[src/rtl/mips_mc_ctrl_pkg.sv]
// Shared encodings for the multi-cycle MIPS control slice: datapath selects, opcodes/functs,
// FSM states and the decoded instruction-class record. Optional CP0 support: MIPS_CTRL_EXC_EN.
package mips_mc_ctrl_pkg;

  typedef enum logic [2:0] {
    S_INIT  = 3'd0,
    S_FETCH = 3'd1,
    S_DCD   = 3'd2,
    S_EXE   = 3'd3,
    S_MEM   = 3'd4,
    S_WB    = 3'd5,
    S_EXC   = 3'd6
  } state_e;

  localparam logic [1:0] NPC_PC4 = 2'd0;
  localparam logic [1:0] NPC_BR  = 2'd1;
  localparam logic [1:0] NPC_J   = 2'd2;
  localparam logic [1:0] NPC_JR  = 2'd3;

  localparam logic [1:0] EXT_ZERO = 2'd0;
  localparam logic [1:0] EXT_SIGN = 2'd1;
  localparam logic [1:0] EXT_HIGH = 2'd2;

  localparam logic [2:0] ALU_ADD = 3'd0;
  localparam logic [2:0] ALU_SUB = 3'd1;
  localparam logic [2:0] ALU_OR  = 3'd2;
  localparam logic [2:0] ALU_SLT = 3'd3;
  localparam logic [2:0] ALU_SLL = 3'd4;
  localparam logic [2:0] ALU_SRL = 3'd5;

  localparam logic [1:0] RD_RT  = 2'd0;
  localparam logic [1:0] RD_RD  = 2'd1;
  localparam logic [1:0] RD_R31 = 2'd2;
  localparam logic [1:0] RD_RS  = 2'd3;

  localparam logic [2:0] M2R_ALUOUT = 3'd0;
  localparam logic [2:0] M2R_DR     = 3'd1;
  localparam logic [2:0] M2R_HI     = 3'd2;
  localparam logic [2:0] M2R_LO     = 3'd3;
  localparam logic [2:0] M2R_PRDIN  = 3'd4;
  localparam logic [2:0] M2R_CP0    = 3'd5;

  localparam logic [1:0] SA_GPR_A = 2'd0;
  localparam logic [1:0] SA_PC    = 2'd1;
  localparam logic [1:0] SA_SA    = 2'd2;

  localparam logic [1:0] SB_EXT     = 2'd0;
  localparam logic [1:0] SB_GPR_B   = 2'd1;
  localparam logic [1:0] SB_PCCYCLE = 2'd2;
  localparam logic [1:0] SB_EXT2    = 2'd3;

  localparam logic [5:0] OP_RTYPE = 6'h00;
  localparam logic [5:0] OP_J     = 6'h02;
  localparam logic [5:0] OP_JAL   = 6'h03;
  localparam logic [5:0] OP_BEQ   = 6'h04;
  localparam logic [5:0] OP_BNE   = 6'h05;
  localparam logic [5:0] OP_ADDIU = 6'h09;
  localparam logic [5:0] OP_ORI   = 6'h0D;
  localparam logic [5:0] OP_LUI   = 6'h0F;
  localparam logic [5:0] OP_COP0  = 6'h10;
  localparam logic [5:0] OP_LW    = 6'h23;
  localparam logic [5:0] OP_SW    = 6'h2B;

  localparam logic [5:0] F_SLL  = 6'h00;
  localparam logic [5:0] F_SRL  = 6'h02;
  localparam logic [5:0] F_JR   = 6'h08;
  localparam logic [5:0] F_MFHI = 6'h10;
  localparam logic [5:0] F_MFLO = 6'h12;
  localparam logic [5:0] F_ERET = 6'h18;
  localparam logic [5:0] F_ADDU = 6'h21;
  localparam logic [5:0] F_SUBU = 6'h23;
  localparam logic [5:0] F_OR   = 6'h25;
  localparam logic [5:0] F_SLT  = 6'h2A;

  localparam logic [4:0] RS_MFC0 = 5'h00;
  localparam logic [4:0] RS_MTC0 = 5'h04;

  // alu_op/ext_op are what the EXE state drives for this instruction.
  typedef struct packed {
    logic       rtype;
    logic       shift;
    logic       imm;
    logic       lw;
    logic       sw;
    logic       br;
    logic       bne;
    logic       jr;
    logic       j;
    logic       jal;
    logic       mfhi;
    logic       mflo;
`ifdef MIPS_CTRL_EXC_EN
    logic       mfc0;
    logic       mtc0;
    logic       eret;
`endif
    logic       illegal;
    logic [2:0] alu_op;
    logic [1:0] ext_op;
  } insn_flags_t;

endpackage

[src/rtl/mips_ctrl_decode.sv]
// Combinational op/funct -> instruction-class decode for the multi-cycle control FSM.
// With MIPS_CTRL_EXC_EN the CP0 opcodes (mfc0/mtc0/eret) are legal; otherwise they decode illegal.
module mips_ctrl_decode
  import mips_mc_ctrl_pkg::*;
(
  input  logic [5:0]  op_i,
  input  logic [5:0]  funct_i,
`ifdef MIPS_CTRL_EXC_EN
  input  logic [4:0]  rs_i,
`endif
  output insn_flags_t flags_o
);

  // NOTE: every combinational output gets a default before the case so no latch is inferred.
  always_comb begin
    flags_o = '0;
    case (op_i)
      OP_RTYPE: begin
        case (funct_i)
          F_ADDU:  begin flags_o.rtype = 1'b1; flags_o.alu_op = ALU_ADD; end
          F_SUBU:  begin flags_o.rtype = 1'b1; flags_o.alu_op = ALU_SUB; end
          F_OR:    begin flags_o.rtype = 1'b1; flags_o.alu_op = ALU_OR;  end
          F_SLT:   begin flags_o.rtype = 1'b1; flags_o.alu_op = ALU_SLT; end
          F_SLL:   begin flags_o.shift = 1'b1; flags_o.alu_op = ALU_SLL; end
          F_SRL:   begin flags_o.shift = 1'b1; flags_o.alu_op = ALU_SRL; end
          F_JR:    flags_o.jr      = 1'b1;
          F_MFHI:  flags_o.mfhi    = 1'b1;
          F_MFLO:  flags_o.mflo    = 1'b1;
          default: flags_o.illegal = 1'b1;
        endcase
      end
      OP_ADDIU: begin
        flags_o.imm    = 1'b1;
        flags_o.alu_op = ALU_ADD;
        flags_o.ext_op = EXT_SIGN;
      end
      OP_ORI: begin
        flags_o.imm    = 1'b1;
        flags_o.alu_op = ALU_OR;
        flags_o.ext_op = EXT_ZERO;
      end
      OP_LUI: begin
        flags_o.imm    = 1'b1;
        flags_o.alu_op = ALU_OR;
        flags_o.ext_op = EXT_HIGH;
      end
      OP_LW: begin
        flags_o.lw     = 1'b1;
        flags_o.alu_op = ALU_ADD;
        flags_o.ext_op = EXT_SIGN;
      end
      OP_SW: begin
        flags_o.sw     = 1'b1;
        flags_o.alu_op = ALU_ADD;
        flags_o.ext_op = EXT_SIGN;
      end
      OP_BEQ: begin
        flags_o.br     = 1'b1;
        flags_o.alu_op = ALU_SUB;
        flags_o.ext_op = EXT_SIGN;
      end
      OP_BNE: begin
        flags_o.br     = 1'b1;
        flags_o.bne    = 1'b1;
        flags_o.alu_op = ALU_SUB;
        flags_o.ext_op = EXT_SIGN;
      end
      OP_J:   flags_o.j   = 1'b1;
      OP_JAL: flags_o.jal = 1'b1;
`ifdef MIPS_CTRL_EXC_EN
      OP_COP0: begin
        if (funct_i == F_ERET)    flags_o.eret    = 1'b1;
        else if (rs_i == RS_MFC0) flags_o.mfc0    = 1'b1;
        else if (rs_i == RS_MTC0) flags_o.mtc0    = 1'b1;
        else                      flags_o.illegal = 1'b1;
      end
`endif
      default: flags_o.illegal = 1'b1;
    endcase
  end

endmodule

[src/rtl/mips_mc_ctrl.sv]
// Multi-cycle MIPS main control FSM: sequences FETCH/DCD/EXE/MEM/WB and drives all datapath
// selects and strobes. Optional MIPS_CTRL_EXC_EN adds interrupt entry (S_EXC) and CP0 ops.
module mips_mc_ctrl
  import mips_mc_ctrl_pkg::*;
#(
  parameter int unsigned MEM_TIMEOUT = 0
) (
  input  logic       clk,
  input  logic       rst_n,
  input  logic [5:0] op,
  input  logic [5:0] funct,
  input  logic       zero,
  input  logic       mem_rdy,
`ifdef MIPS_CTRL_EXC_EN
  input  logic [4:0] rs,
  input  logic       int_req,
  input  logic       ie,
  output logic       EPCWr,
  output logic       ExlSet,
  output logic       CP0Wr,
`endif
  output logic       mem_req,
  output logic       mem_sel,
  output logic       PCWr,
  output logic       IRWr,
  output logic       GPRWr,
  output logic       DMWr,
  output logic [1:0] NPCOp,
  output logic [1:0] ExtOp,
  output logic [2:0] ALUOp,
  output logic [1:0] RegDst,
  output logic [2:0] MemtoReg,
  output logic [1:0] ALUSrcA,
  output logic [1:0] ALUSrcB,
  output logic       illegal,
  output logic       mem_err
);

  state_e      state_q, state_d;
  insn_flags_t flags;
  logic        tmo;
  logic        exe_to_fetch;

  mips_ctrl_decode u_decode (
    .op_i    (op),
    .funct_i (funct),
`ifdef MIPS_CTRL_EXC_EN
    .rs_i    (rs),
`endif
    .flags_o (flags)
  );

`ifdef MIPS_CTRL_EXC_EN
  assign exe_to_fetch = flags.br | flags.jr | flags.mtc0 | flags.eret;
`else
  assign exe_to_fetch = flags.br | flags.jr;
`endif

  // Memory wait watchdog; absent entirely when MEM_TIMEOUT is 0 (wait forever).
  generate
    if (MEM_TIMEOUT == 0) begin : g_no_tmo
      assign tmo = 1'b0;
    end else begin : g_tmo
      localparam int unsigned CW = $clog2(MEM_TIMEOUT + 1);
      logic [CW-1:0] wait_q, wait_d;
      logic          waiting;

      assign waiting = ((state_q == S_FETCH) || (state_q == S_MEM)) && !mem_rdy;
      assign tmo     = waiting && (wait_q == CW'(MEM_TIMEOUT));

      always_comb begin
        wait_d = wait_q;
        if ((state_d != state_q) || tmo) wait_d = '0;
        else if (waiting)                wait_d = wait_q + 1'b1;
      end

      always_ff @(posedge clk or negedge rst_n) begin
        if (!rst_n) wait_q <= '0;
        else        wait_q <= wait_d;
      end
    end
  endgenerate

  // NOTE: sequential state uses non-blocking assignment so every flop samples pre-edge values.
  always_ff @(posedge clk or negedge rst_n) begin
    if (!rst_n) state_q <= S_INIT;
    else        state_q <= state_d;
  end

  always_comb begin
    state_d  = state_q;
    mem_req  = 1'b0;
    mem_sel  = 1'b0;
    PCWr     = 1'b0;
    IRWr     = 1'b0;
    GPRWr    = 1'b0;
    DMWr     = 1'b0;
    NPCOp    = NPC_PC4;
    ExtOp    = EXT_ZERO;
    ALUOp    = ALU_ADD;
    RegDst   = RD_RT;
    MemtoReg = M2R_ALUOUT;
    ALUSrcA  = SA_GPR_A;
    ALUSrcB  = SB_EXT;
    illegal  = 1'b0;
    mem_err  = 1'b0;
`ifdef MIPS_CTRL_EXC_EN
    EPCWr    = 1'b0;
    ExlSet   = 1'b0;
    CP0Wr    = 1'b0;
`endif

    case (state_q)
      S_INIT: state_d = S_FETCH;

      S_FETCH: begin
        mem_req = 1'b1;
        if (mem_rdy) begin
          IRWr    = 1'b1;
          PCWr    = 1'b1;
          state_d = S_DCD;
        end else if (tmo) begin
          mem_err = 1'b1;
          state_d = S_FETCH;
        end
      end

      S_DCD: begin
        if (flags.illegal) begin
          illegal = 1'b1;
          state_d = S_FETCH;
        end else if (flags.j) begin
          PCWr    = 1'b1;
          NPCOp   = NPC_J;
          state_d = S_FETCH;
        end else begin
          state_d = S_EXE;
        end
      end

      S_EXE: begin
        ALUOp = flags.alu_op;
        ExtOp = flags.ext_op;
        if (flags.rtype || flags.shift || flags.br) ALUSrcB = SB_GPR_B;
        if (flags.shift) ALUSrcA = SA_SA;
        if (flags.jal) begin
          ALUSrcA = SA_PC;
          ALUSrcB = SB_PCCYCLE;
        end
        // bne flips the sense of the zero flag.
        if (flags.br && (flags.bne ^ zero)) begin
          PCWr  = 1'b1;
          NPCOp = NPC_BR;
        end
        if (flags.jr) begin
          PCWr  = 1'b1;
          NPCOp = NPC_JR;
        end
`ifdef MIPS_CTRL_EXC_EN
        if (flags.mtc0) CP0Wr = 1'b1;
        // EPC is steered onto the register-jump path externally while eret is in IR.
        if (flags.eret) begin
          PCWr  = 1'b1;
          NPCOp = NPC_JR;
        end
`endif
        if (flags.lw || flags.sw) state_d = S_MEM;
        else if (exe_to_fetch)    state_d = S_FETCH;
        else                      state_d = S_WB;
      end

      S_MEM: begin
        mem_req = 1'b1;
        mem_sel = 1'b1;
        DMWr    = flags.sw & ~tmo;
        if (mem_rdy) begin
          state_d = flags.sw ? S_FETCH : S_WB;
        end else if (tmo) begin
          mem_err = 1'b1;
          state_d = S_FETCH;
        end
      end

      S_WB: begin
        GPRWr   = 1'b1;
        state_d = S_FETCH;
        if (flags.rtype || flags.shift || flags.mfhi || flags.mflo) RegDst = RD_RD;
        if (flags.lw)   MemtoReg = M2R_DR;
        if (flags.mfhi) MemtoReg = M2R_HI;
        if (flags.mflo) MemtoReg = M2R_LO;
`ifdef MIPS_CTRL_EXC_EN
        if (flags.mfc0) MemtoReg = M2R_CP0;
`endif
        if (flags.jal) begin
          RegDst = RD_R31;
          PCWr   = 1'b1;
          NPCOp  = NPC_J;
        end
      end

`ifdef MIPS_CTRL_EXC_EN
      S_EXC: begin
        EPCWr   = 1'b1;
        ExlSet  = 1'b1;
        PCWr    = 1'b1;
        NPCOp   = NPC_JR;
        state_d = S_FETCH;
      end
`endif

      default: state_d = S_INIT;
    endcase

`ifdef MIPS_CTRL_EXC_EN
    // Interrupts are taken on entry to FETCH, before any instruction request is issued.
    if ((state_d == S_FETCH) && ((state_q != S_FETCH) || tmo) && (state_q != S_EXC) &&
        int_req && ie)
      state_d = S_EXC;
`endif
  end

endmodule

[config.mk]
export PLATFORM = asap7
export DESIGN_NAME = mips_mc_ctrl
export DESIGN_NICKNAME = d
export VERILOG_FILES = /design/src/rtl/mips_mc_ctrl_pkg.sv /design/src/rtl/mips_ctrl_decode.sv /design/src/rtl/mips_mc_ctrl.sv
export SDC_FILE = /design/constraint.sdc
export NUM_CORES = 1
export LEC_CHECK = 0
export ABC_AREA = 1
export BUFFER_PORTS_ARGS = -buffer_cell BUFx2_ASAP7_75t_R
export CELL_PAD_IN_SITES_DETAIL_PLACEMENT = 1
export CELL_PAD_IN_SITES_GLOBAL_PLACEMENT = 2
export CORE_MARGIN = 3
export CORE_UTILIZATION = 31
export CORNER = BC
export DETAILED_ROUTE_END_ITERATION = 12
export HOLD_SLACK_MARGIN = 10.0
export PLACE_DENSITY = 0.92
export SETUP_SLACK_MARGIN = 2.0
export SYNTH_ARGS = -nofsm -noshare
export SYNTH_HDL_FRONTEND = slang
export SYNTH_SLANG_ARGS = --single-unit
[constraint.sdc]
# times in ps, capacitances in fF
create_clock -name clk -period 380 [get_ports clk]
set_clock_uncertainty 5 [all_clocks]
set_input_delay 38 -clock clk [delete_from_list [all_inputs] [get_ports clk]]
set_output_delay 38 -clock clk [all_outputs]
set_load 2 [all_outputs]
**Word level (Yosys, flattened, before mapping)**

Cells that the tools add are included.

- Output and inout port bits: 24
- Bits in latches: 0
- Register bits after elaboration: 3
- ROM bits: 0
- Logic and storage cells: 108
- Bits in writable memories: 0
- Input port bits: 16
- Memories: 0

- $add $sub $neg: 0
- Bitwise logic cells: 2
- Magnitude comparators: 0
- Reduce and logical (&&, ||, !) cells: 19
- Eq/ne operators: 24
- Divide/modulo/power cells: 0
- Multiplexer cells: 62
- Shift operators: 0
- Multiply operators: 0

Operators by type and width:

| cell | count |
|---|---|
| 6-bit equality test (second input constant) | 6 |
| 2-bit two-way mux | 16 |
| 1-bit two-way mux | 30 |
| 3-bit one-hot mux with 5 select lines | 2 |
| 3-bit two-way mux | 9 |
| 6-bit by 4-bit equality test with 1-bit output (second input constant) | 4 |
| 6-bit by 2-bit equality test with 1-bit output (second input constant) | 3 |
| 9-bit OR reduction | 2 |
| 6-bit by 3-bit equality test with 1-bit output (second input constant) | 2 |
| 6-bit by 5-bit equality test with 1-bit output (second input constant) | 2 |
| 6-bit zero test | 2 |
| 2-bit OR reduction | 5 |
| 3-bit one-hot mux with 3 select lines | 1 |
| 3-bit by 2-bit equality test with 1-bit output (second input constant) | 2 |
| 3-bit equality test (second input constant) | 2 |
| 2-bit one-hot mux with 3 select lines | 1 |
| 1-bit logical OR | 5 |
| 5-bit OR reduction | 1 |
| 2-bit inequality test (second input constant) | 2 |
| 1-bit one-hot mux with 4 select lines | 1 |
| 2-bit one-hot mux with 2 select lines | 1 |
| 4-bit OR reduction | 1 |
| 3-bit by 1-bit equality test with 1-bit output (second input constant) | 1 |
| 3-bit zero test | 1 |
| 5 further kinds | 5 |

**Depth between registers and ports, before layout**

Gate-level depths: netlist of the first run.

- Depth in word-level cells: 10
- Depth in mapped cells: 8
- Gate-level depth less buffers: 8

**Hierarchy**

Synthesis of the first run repeated with hierarchy kept, for this count alone.

- Cells, all modules: 161
- Area, all modules: 15.790 sq um

By module, submodules not included:

| module | times used | area an instance (sq um) | seq. area each (sq um) | cells an instance |
|---|---|---|---|---|
| mips_ctrl_decode | 1 | 7.902 | 0.000 | 84 |
| mips_mc_ctrl | 1 | 7.888 | 1.137 | 77 |

**Least setup slack after synthesis of the first run**

Ideal clock, no wire load.

- Kind: flip-flop to output port
- Start: register state_q[1]
- End: output port PCWr
- Arrival: 159.8 ps
- Setup slack: 177.2 ps
- Buffers on the path: 0
- Data required time: 337.0 ps
- Stages on the path, launching flop included: 9
- Path through: DFFASRHQNx1 -> INVx3 -> AND3x4 -> INVx4 -> NOR2x2 -> AND2x4 -> NOR2x2 -> INVx4 -> OR3x2

- Word-level cells in the longest chain between the ends: 2
- Elaborated cells on any way between the ends: 5
- Classes of those cells: 4 x eq/ne; 1 x mux

RTL lines:

| what | RTL line | text |
|---|---|---|
| start, declared | mips_mc_ctrl.sv:39 | `state_e state_q, state_d;` |
| start signal, assigned | mips_mc_ctrl.sv:87 | `else state_q <= state_d;` |
| 3-bit equality test, or another cell as far along | mips_mc_ctrl.sv:113 | `case (state_q)` |
| 1-bit one-hot mux with 4 select lines * | mips_mc_ctrl.sv:113 |  |
| end, declared | mips_mc_ctrl.sv:24 | `output logic PCWr,` |

Mark *: on every way between the ends. The rest lies on a longest branch, timed or not.

**Worst setup path in the final report of the first run**

Ends and elaborated chain as after synthesis.

==> run metrics, run 1 <==
leakage power=10.6 nW; Syn Area/Cell=0.103 um^2; Setup crit start kind=register; Crit. End Element=primary output; post-route setup TNS=0 ps; row cnt=23; Psw=0.0000780 W; Post-DRT Antenna Nets=0; DRC violation count after routing=0; required time worst endpoint=roughly 340 ps; number of library cell types mapped by synthesis=29; Layout Nets=189; vias in the first global route=approximately 1,200; largest net degree at the start of global routing=7; Sink Count=3; die height=~13 um; Initial Util=between 30% and 40%; Final Critical Period=251 ps; synth-to-layout area growth=29.0%; ranking of synthesized cells by area=NOR2x1, NAND2x1, NOR2x2; register area share after synthesis=under 10%; GRT busiest layer=M3; Reg clk slew, reported paths=8 ps; dominant cell type by area after synthesis=NOR2x1; Top reg by flops=state_q; die footprint=160 um^2; max_slew headroom=87.3%; gpl congestion=about 0.46; largest registers=state_q: 3 flops; GRT Util Overall=between 3 and 4%; Final Cycle Share=around two thirds; placed insts=between 200 and 250; Yosys top cell area share=between 10% and 20%; num ports=40; Slowest-stage cell, CP=DFFASRHQNx1; Sw Share=around 50%; max FFs per register=3; initial drt markers=4; Final Setup Violations=0; Clock power frac=13.2%; Cells after Synth=around 130; Combinational Power Share=between 60% and 70%; M4 Usage GRT=under 10%; H-tree depth=1; total number of vias=roughly 1,100; outcome=complete, no violations; Via density=roughly 5.2; fin cells=218; fraction of layout cells with a size suffix above 1=about 42%; Internal Pwr Total=~0.000077 W; Clock Latency Late Sink=roughly 26 ps; Reg area=1.14 um^2; Die X=between 10 and 15 um; MaxCap Viol Count=0; diodes inserted=0; RSZ-0062 raised after global routing=no; first-pass GRT wire length=around 600 um; synthesized cell area=13.6 um^2; synthesized flop and latch total=3; min-delay worst type=in2async; max-slew violations=0; Yosys warnings=1; M2 usage=about 5.5%; CP Cell Sequence=INVx3 > AND3x4 > INVx4 > NOR2x2 > AND2x4 > NOR2x2 > INVx4 > OR3x2 > BUFx2; delay-heaviest family, CP=simple AND/OR/NAND/NOR gates; CTS tree=built; CTS Buffer Depth=2; HPWL after DPL=378 um; fmax=~4000 MHz; port bufs=37; Wirelength per Cell=1.82 um; power per cell area=8830 nW/um^2; largest fanout on the critical path=5; Worst VDD drop=2.92 mV; final count of hold timing violations=0; Largest stage delay, worst path=53 ps; Total Wirelength=a little under 400 um; Worst EP arrival=208 ps; drt first pass iters=2; Least-Margin Pin Slew=roughly 40 ps; fill cell count=311; area of the multi-input gates=10.5 um^2; core area=approximately 40 um^2; final core occ=a little over two fifths; total grt overflow=0; Root Buffer=BUFx2; critical setup path kind=reg2out; GR Util M3=5.94%; WP buf/inv=4; part of the power in registers=~18%; clock buffer count from CTS=3; Hold Slack=between 10 and 15 ps
[per-layer routing]
metal	share of wire, %	routed length, um	vias up
M7	0	0	-
M6	0	0	0
M5	8.8	35	0
M4	10	41	25
M3	46	181	55
M2	35	138	574
M1	-	-	481
[worst reg2reg max path, stage by stage, from the launching register on]
cell and delay [ps]:
DFFASRHQNx1 51, INVx2 17, AND3x2 28, INVx2 10, NAND2x2 10, AND2x2 19
AO21x1 15
[layout by cell type (no fill, tap or decap), types with 3 or more instances in the layout]
| cell type | n |
|---|---|
| INVx1 | 18 |
| NOR2x1 | 20 |
| TIEHIx1 | 3 |
| INVx2 | 4 |
| AOI21x1 | 6 |
| NAND2x2 | 3 |
| AND2x2 | 4 |
| DFFASRHQNx1 | 3 |
| NAND2x1 | 17 |
| NOR2x2 | 9 |
| AND3x1 | 7 |
| NOR3x1 | 5 |
| NAND3x1 | 3 |
| BUFx2 | 42 |
| AO21x1 | 10 |
[worst paths after layout]
kind | start | to | slack (ps) | cells past startpoint
max | state_q[1] | PCWr | 129 | 9
min in group clk | mem_rdy | state_q[0] | 17 | 2
min | rst_n | state_q[1] | 11 | 2
max reg2reg | state_q[2] | state_q[2] | 211 | 6
min reg2reg | state_q[2] | state_q[2] | 60 | 2
max in group asynchronous | rst_n | state_q[2] | 347 | 2
[final cells by class]
cell class | instances | area share (%)
Timing Repair Buffer | 38 | 15.7
Inverter | 26 | 7.62
Clock buffer | 4 | 1.66
Tie cell | 5 | 1.24
Sequential cell | 3 | 6.46
Multi-Input combinational cell | 96 | 59.7
Tap cell | 46 | 7.62
[Yosys cell counts]
cell,count
NAND3x2,1
INVx2,4
INVx3,2
AND3x2,1
TIEHIx1,1
AND2x4,1
NAND2x2,3
AND3x1,7
OAI22x1,1
TIELOx1,1
NAND3x1,3
OA21x2,2
AO21x1,10
AND3x4,1
BUFx2,4
INVx4,2
XNOR2x1,1
OR4x1,2
OR3x2,1
BUFx6f,2
NOR2x1,20
AO32x1,1
NOR3x1,5
NAND2x1,17
AND2x2,4
DFFASRHQNx1,3
INVx1,18
NOR2x2,9
AOI21x1,6
[metrics by stage]
| step | area [um^2] | power, W | setup WS (ps) |
|---|---|---|---|
| floorplan | 13.8 | 0.000114 | 177 |
| global placement | 17.2 | 0.000135 | 159 |
| detailed placement | 17.2 | 0.000136 | 158 |
| CTS | 17.6 | 0.000157 | 129 |
| global route | 17.6 | 0.000164 | 122 |
| finish | 17.6 | 0.000155 | 129 |
[power groups by stage]
stage                     clock (W)  sequential [W]  combinational, W
after floorplan                   0       0.0000268         0.0000876
after global placement            0       0.0000274          0.000107
after detailed placement          0       0.0000277          0.000109
after CTS                 0.0000208       0.0000275          0.000109
after global routing      0.0000218       0.0000281          0.000114
final                     0.0000205       0.0000274          0.000107
[cell families after synthesis]
family	Yosys count	synth area share, %
buffers and inverters	32	14.1
AND/OR/NAND/NOR	75	60.7
XOR/XNOR	1	1.28
other	2	0.641
AO/OA/AOI/OAI	20	15.0
flip-flops	3	8.33
[timing repair]
action | 4_1_cts | 5_1_grt
hold buffers | 1 | 0
hold endpoints to repair | 3 | 0
setup buffers | 0 | 0
resized for setup | 0 | 0
Note: power is estimated with default switching activity, not from simulation.
==> run 2, diff against run 1 <==
--- a/config.mk
+++ b/config.mk
@@ -10,11 +10,11 @@
 export CELL_PAD_IN_SITES_DETAIL_PLACEMENT = 1
 export CELL_PAD_IN_SITES_GLOBAL_PLACEMENT = 2
 export CORE_MARGIN = 3
-export CORE_UTILIZATION = 31
+export CORE_UTILIZATION = 26
 export CORNER = BC
 export DETAILED_ROUTE_END_ITERATION = 12
 export HOLD_SLACK_MARGIN = 10.0
-export PLACE_DENSITY = 0.92
+export PLACE_DENSITY = 0.83
 export SETUP_SLACK_MARGIN = 2.0
 export SYNTH_ARGS = -nofsm -noshare
 export SYNTH_HDL_FRONTEND = slang
==> constraint.sdc (replaced) <==
# times in ps, capacitances in fF
create_clock -name clk -period 220 [get_ports clk]
set_clock_uncertainty 5 [all_clocks]
set_input_delay 22 -clock clk [delete_from_list [all_inputs] [get_ports clk]]
set_output_delay 22 -clock clk [all_outputs]
set_load 2 [all_outputs]
==> run 2 against run 1 <==
Die area increased by 9.9%. Global-route usage decreased by 0.19 points. Register-to-register slack got worse by 160 ps. Sequential power increased by 52%. Hold slack improved by 1.6 ps. Setup slack got worse by 120 ps. Clock power increased by 68%. Combinational power increased by 110%. First-iteration DRC count increased to 4.0 times the previous value. Non-clock buffer count increased by 11. Critical path depth unchanged. Largest power group unchanged. Highest routed layer unchanged.
==> run metrics, run 2 (synthesis gave the netlist of run 1 again) <==
outcome=complete, no violations; max-slew violations=0; fill cell count=roughly 360; total grt overflow=0; fraction of layout cells with a size suffix above 1=between 40% and 50%; Setup crit start kind=register; synth-to-layout area growth=37.2%; Crit. End Element=primary output; Reg area=1.14 um^2; CP Cell Sequence=INVx3 > AND3x4 > INVx4 > NOR2x2 > AND2x4 > NOR2x2 > INVx4 > OR3x2 > BUFx3; Least-Margin Pin Slew=approximately 33 ps; Reg clk slew, reported paths=approximately 7 ps; M3 WL post-DR=around 170 um; M4 WL=between 50 and 60 um; Die X=about 13 um; most common cell after layout, fill and taps aside=BUFx2; largest net degree at the start of global routing=7; die height=roughly 13 um; Sink Count=3; GRT Util Overall=2.83%; critical setup path kind=reg2out; HPWL after DPL=375 um; final count of hold timing violations=0; fmax=4650 MHz; power per cell area=16,100 nW/um^2; largest fanout on the critical path=4; Initial Util=28.2%; core area=48.5 um^2; area of the multi-input gates=roughly 11 um^2; DRC violation count after routing=0; RSZ-0062 raised after global routing=yes; port bufs=37; row cnt=25; Wirelength per Cell=between 1.5 and 2 um; most frequent cells in the layout=BUFx2, NOR2x1, INVx1; Final Critical Period=between 200 and 250 ps; drt first pass iters=2; Final Cycle Share=97.8%; hold path startpoint=mem_rdy; Post-DP Area=17.4 um^2; diodes inserted=0; num ports=40; max_slew headroom=about nine tenths; Slowest-stage cell, CP=DFFASRHQNx1; vias in the first global route=roughly 1,200; Worst VDD drop=around 2.4 mV; Worst EP arrival=between 150 and 200 ps; Clock Latency Late Sink=25 ps; total chip power=between 0.0003 and 0.0004 W; Top reg by flops=state_q; Root Buffer=BUFx2; M2 WL=roughly 150 um; Final Setup Violations=0; Layout Nets=200; Via density=about 5; min-delay worst type=in2reg; max FFs per register=3; first-pass GRT wire length=about 630 um; MaxCap Viol Count=0; worst reg2reg startpoint=state_q[2]; Worst setup startpoint=state_q[1]; final instance area=between 15 and 20 um^2; Total Wirelength=408 um; total number of vias=~1,200; die footprint=175 um^2; largest registers=state_q: 3 flops; gpl congestion=~0.54; initial drt markers=16; H-tree depth=1; CTS Buffer Depth=2; Post-DRT Antenna Nets=0; Largest stage delay, worst path=between 40 and 50 ps; CTS tree=built; required time worst endpoint=roughly 190 ps; clock buffer count from CTS=3; leakage power=roughly 12 nW
[run 2: path summary, 6_finish.rpt]
check	endpoint	slack (ps)	cells after the start
worst max-delay path	PCWr	5	9
worst min-delay path	state_q[0]	13	3
worst max register to register	state_q[2]	48	7
worst min register to register	state_q[2]	66	3
max in group asynchronous	state_q[0]	179	4
min in group asynchronous	state_q[1]	19	4
[run 2: layer usage]
metal | track usage, % | part of all wire [%] | vias up
M1 | - | - | 503
M5 | 1.11 | 5.9 | 0
M7 | 0 | 0 | -
M2 | 5.27 | 37 | 590
M6 | 0 | 0 | 0
M4 | 2.38 | 14 | 22
M3 | 5.17 | 43 | 54
[run 2: layout make-up]
class	count	area share [%]
multi-input combinational	96	56.2
sequential	3	6.07
timing repair buffer	49	20.1
tap	50	7.79
inverter	26	7.17
tie	5	1.17
clock buffer	4	1.56
[run 2: what timing repair did]
item                                   in CTS  in global routing
setup endpoints to repair                   1                  2
gates resized for setup                     0                  2
pin swaps                                   2                  0
setup buffers                               7                  1
endpoints found under the hold margin       4                  0
gates cloned                                0                  0
hold buffers                                4                  0
[run 2: power by group]
part	switching [W]	internal, W	leakage (nW)	total, W
sequential	0.00000835	0.0000332	0.340	0.0000416
combinational	0.000122	0.000104	11.0	0.000225
clock	0.0000107	0.0000237	0.174	0.0000344
total	0.000141	0.000161	11.5	0.000301
[run 2: metrics by stage]
stage,util [%],setup TNS [ps],hold slack [ps],instances,setup WS [ps]
2_1_floorplan,-,0,0.0965,136,33.2
3_3_place_gp,35.8,0,11.5,217,16.1
3_5_place_dp,35.8,0,12.1,217,12.4
4_1_cts,38.4,0,12.2,232,2.36
5_1_grt,38.6,-1.62,11.6,233,-1.62
6_report,38.6,0,12.9,233,4.94
[run 2: critical path: cells and delay by family (launching register included)]
kind,cells,cell delay [ps]
buffers and inverters,4,36
DFF,1,48
and+or+nand+nor,5,76
==> run 3, diff against run 2 <==
==> constraint.sdc (replaced) <==
# times in ps, capacitances in fF
create_clock -name clk -period 220 [get_ports clk]
set_clock_uncertainty 5 [all_clocks]
set_input_delay 22 -clock clk [delete_from_list [all_inputs] [get_ports clk]]
set_output_delay 22 -clock clk [all_outputs]
set_load 5 [all_outputs]
==> run 3 against run 2 <==
Critical path depth unchanged. Final area decreased by 0.54%. Final cell count decreased by 0.86%. Register-to-register slack about the same. Critical path type unchanged. Critical endpoint unchanged.
==> run metrics, run 3 (synthesis gave the netlist of run 1 again) <==
HPWL after DPL=a little under 400 um; Worst EP arrival=191 ps; Root Buffer=BUFx2; synth-to-layout area growth=36.4%; largest net degree at the start of global routing=7; delay-heaviest family, CP=simple AND/OR/NAND/NOR gates; Die X=13.2 um; Hold Slack=about 13 ps; H-tree depth=1; part of the power in registers=a little over an eighth; required time worst endpoint=~190 ps; Combinational Power Share=76.0%; fraction of layout cells with a size suffix above 1=between 40 and 50%; most frequent cells in the layout=BUFx2, NOR2x1, INVx1, NAND2x1, AO21x1; die height=roughly 13 um; GRT Util Overall=slightly below 3%; largest fanout on the critical path=4; MaxCap Viol Count=0; max-slew violations=0; reg2reg end=state_q[2]; num ports=40; CTS Buffer Depth=2; M4 WL=between 70 and 80 um; Worst VDD drop=~2.8 mV; Total Wirelength=421 um; total grt overflow=0; power per cell area=~17,000 nW/um^2; critical setup path kind=reg2out; Reg2Reg Depth=7; core area=roughly 48 um^2; initial drt markers=31; Clock power frac=a little over a tenth; setup slack on the worst flop-to-flop path=48 ps; Top reg by flops=state_q; min-delay worst type=in2reg; row cnt=25; Initial Util=between 20 and 30%; Reg clk slew, reported paths=around 7.3 ps; Largest stage delay, worst path=about 47 ps; Post-DRT Antenna Nets=0; Final Critical Period=around 220 ps; Via density=between 5 and 6; RSZ-0062 raised after global routing=yes; Sw Share=about half; gpl congestion=between 0.5 and 0.6; Sink Count=3; Wirelength per Cell=~1.8 um; total number of vias=around 1,200; fmax=4580 MHz; Psw=roughly 0.00016 W; max_slew headroom=between 80% and 90%; die footprint=around 180 um^2; vias in the first global route=between 1,000 and 1,500; Layout Nets=around 200; CP Cell Sequence=INVx3 > AND3x4 > BUFx6f > NAND2x2 > NOR2x2 > NOR2x2 > INVx4 > OR3x2 > BUFx6f; WP buf/inv=4; max FFs per register=3; largest registers=state_q: 3 flops; clock buffer count from CTS=3; M2 WL=~140 um; Worst setup startpoint=state_q[1]; M3 WL post-DR=roughly 180 um; outcome=complete, no violations; Internal Pwr Total=0.000158 W; port bufs=37; Final Setup Violations=0; worst reg2reg startpoint=state_q[2]; diodes inserted=0; Least-Margin Pin Slew=32.5 ps; Final Cycle Share=99.2%; CP endpoint=PCWr; CP Depth=9; DRC violation count after routing=0; final core occ=38.4%; final count of hold timing violations=0; Crit. End Element=primary output; CTS tree=built; Clock Latency Late Sink=~26 ps; drt first pass iters=4; first-pass GRT wire length=between 600 and 700 um; Setup crit start kind=register; most common cell after layout, fill and taps aside=BUFx2; Slowest-stage cell, CP=DFFASRHQNx1; leakage power=between 10 and 15 nW
run 3: how the worst min path moves through the flow:
stage | cells past startpoint | startpoint | to | slack, ps
final | 3 | mem_rdy | state_q[0] | 13
after global placement | 1 | rst_n | state_q[0] | 12
after CTS | 3 | mem_rdy | state_q[0] | 12
after floorplan | 0 | rst_n | state_q[0] | 0.1
after global routing | 3 | mem_rdy | state_q[0] | 12
after detailed placement | 1 | rst_n | state_q[0] | 12
run 3: per-layer routing:
layer  global-route usage (%)  part of all wire (%)  vias to the layer above
M7                          0                     0                        -
M2                       5.24                    33                      596
M4                       2.72                    17                       21
M1                          -                     -                      500
M6                          0                     0                        0
M5                       1.09                   5.5                        0
M3                       5.45                    44                       65
run 3: worst register-to-register path: cells and delay by family, from the launching register on:
kind	cells	stage delay [ps]
compound gates	1	15
flops	1	44
simple gates	3	55
buf+inv	3	40
run 3: per-stage QoR:
stage               setup TNS, ps  setup WS [ps]  instance area (um^2)  instances  total power (W)
floorplan                       0           24.7                  13.8        136         0.000216
global placement                0           12.0                  17.4        218         0.000258
detailed placement              0           8.91                  17.4        218         0.000260
CTS                             0          0.447                  18.6        231         0.000318
global route                -3.05          -3.05                  18.6        231         0.000332
finish                          0           1.84                  18.6        231         0.000318
run 3: cell type report:
cell class / instances / area, um^2
tie: 5 / 0.219
multi-input combinational: 96 / 10.5
sequential: 3 / 1.14
timing repair buffer: 47 / 3.65
fill: 363 / 29.9
tap: 50 / 1.46
clock buffer: 4 / 0.292
inverter: 26 / 1.36
run 3: power by group through the flow:
| stage | combinational [W] | clock [W] | sequential (W) |
|---|---|---|---|
| floorplan | 0.000170 | 0 | 0.0000464 |
| global placement | 0.000213 | 0 | 0.0000450 |
| detailed placement | 0.000215 | 0 | 0.0000454 |
| CTS | 0.000242 | 0.0000352 | 0.0000411 |
| global route | 0.000254 | 0.0000364 | 0.0000418 |
| finish | 0.000242 | 0.0000349 | 0.0000413 |
run 3: what timing repair did:
item / in CTS / in global routing
endpoints found under the setup margin: 2 / 3
setup buffers: 5 / 0
resized for setup: 3 / 2
hold buffers: 4 / 0
hold endpoints to repair: 4 / 0
pin swaps: 1 / 1
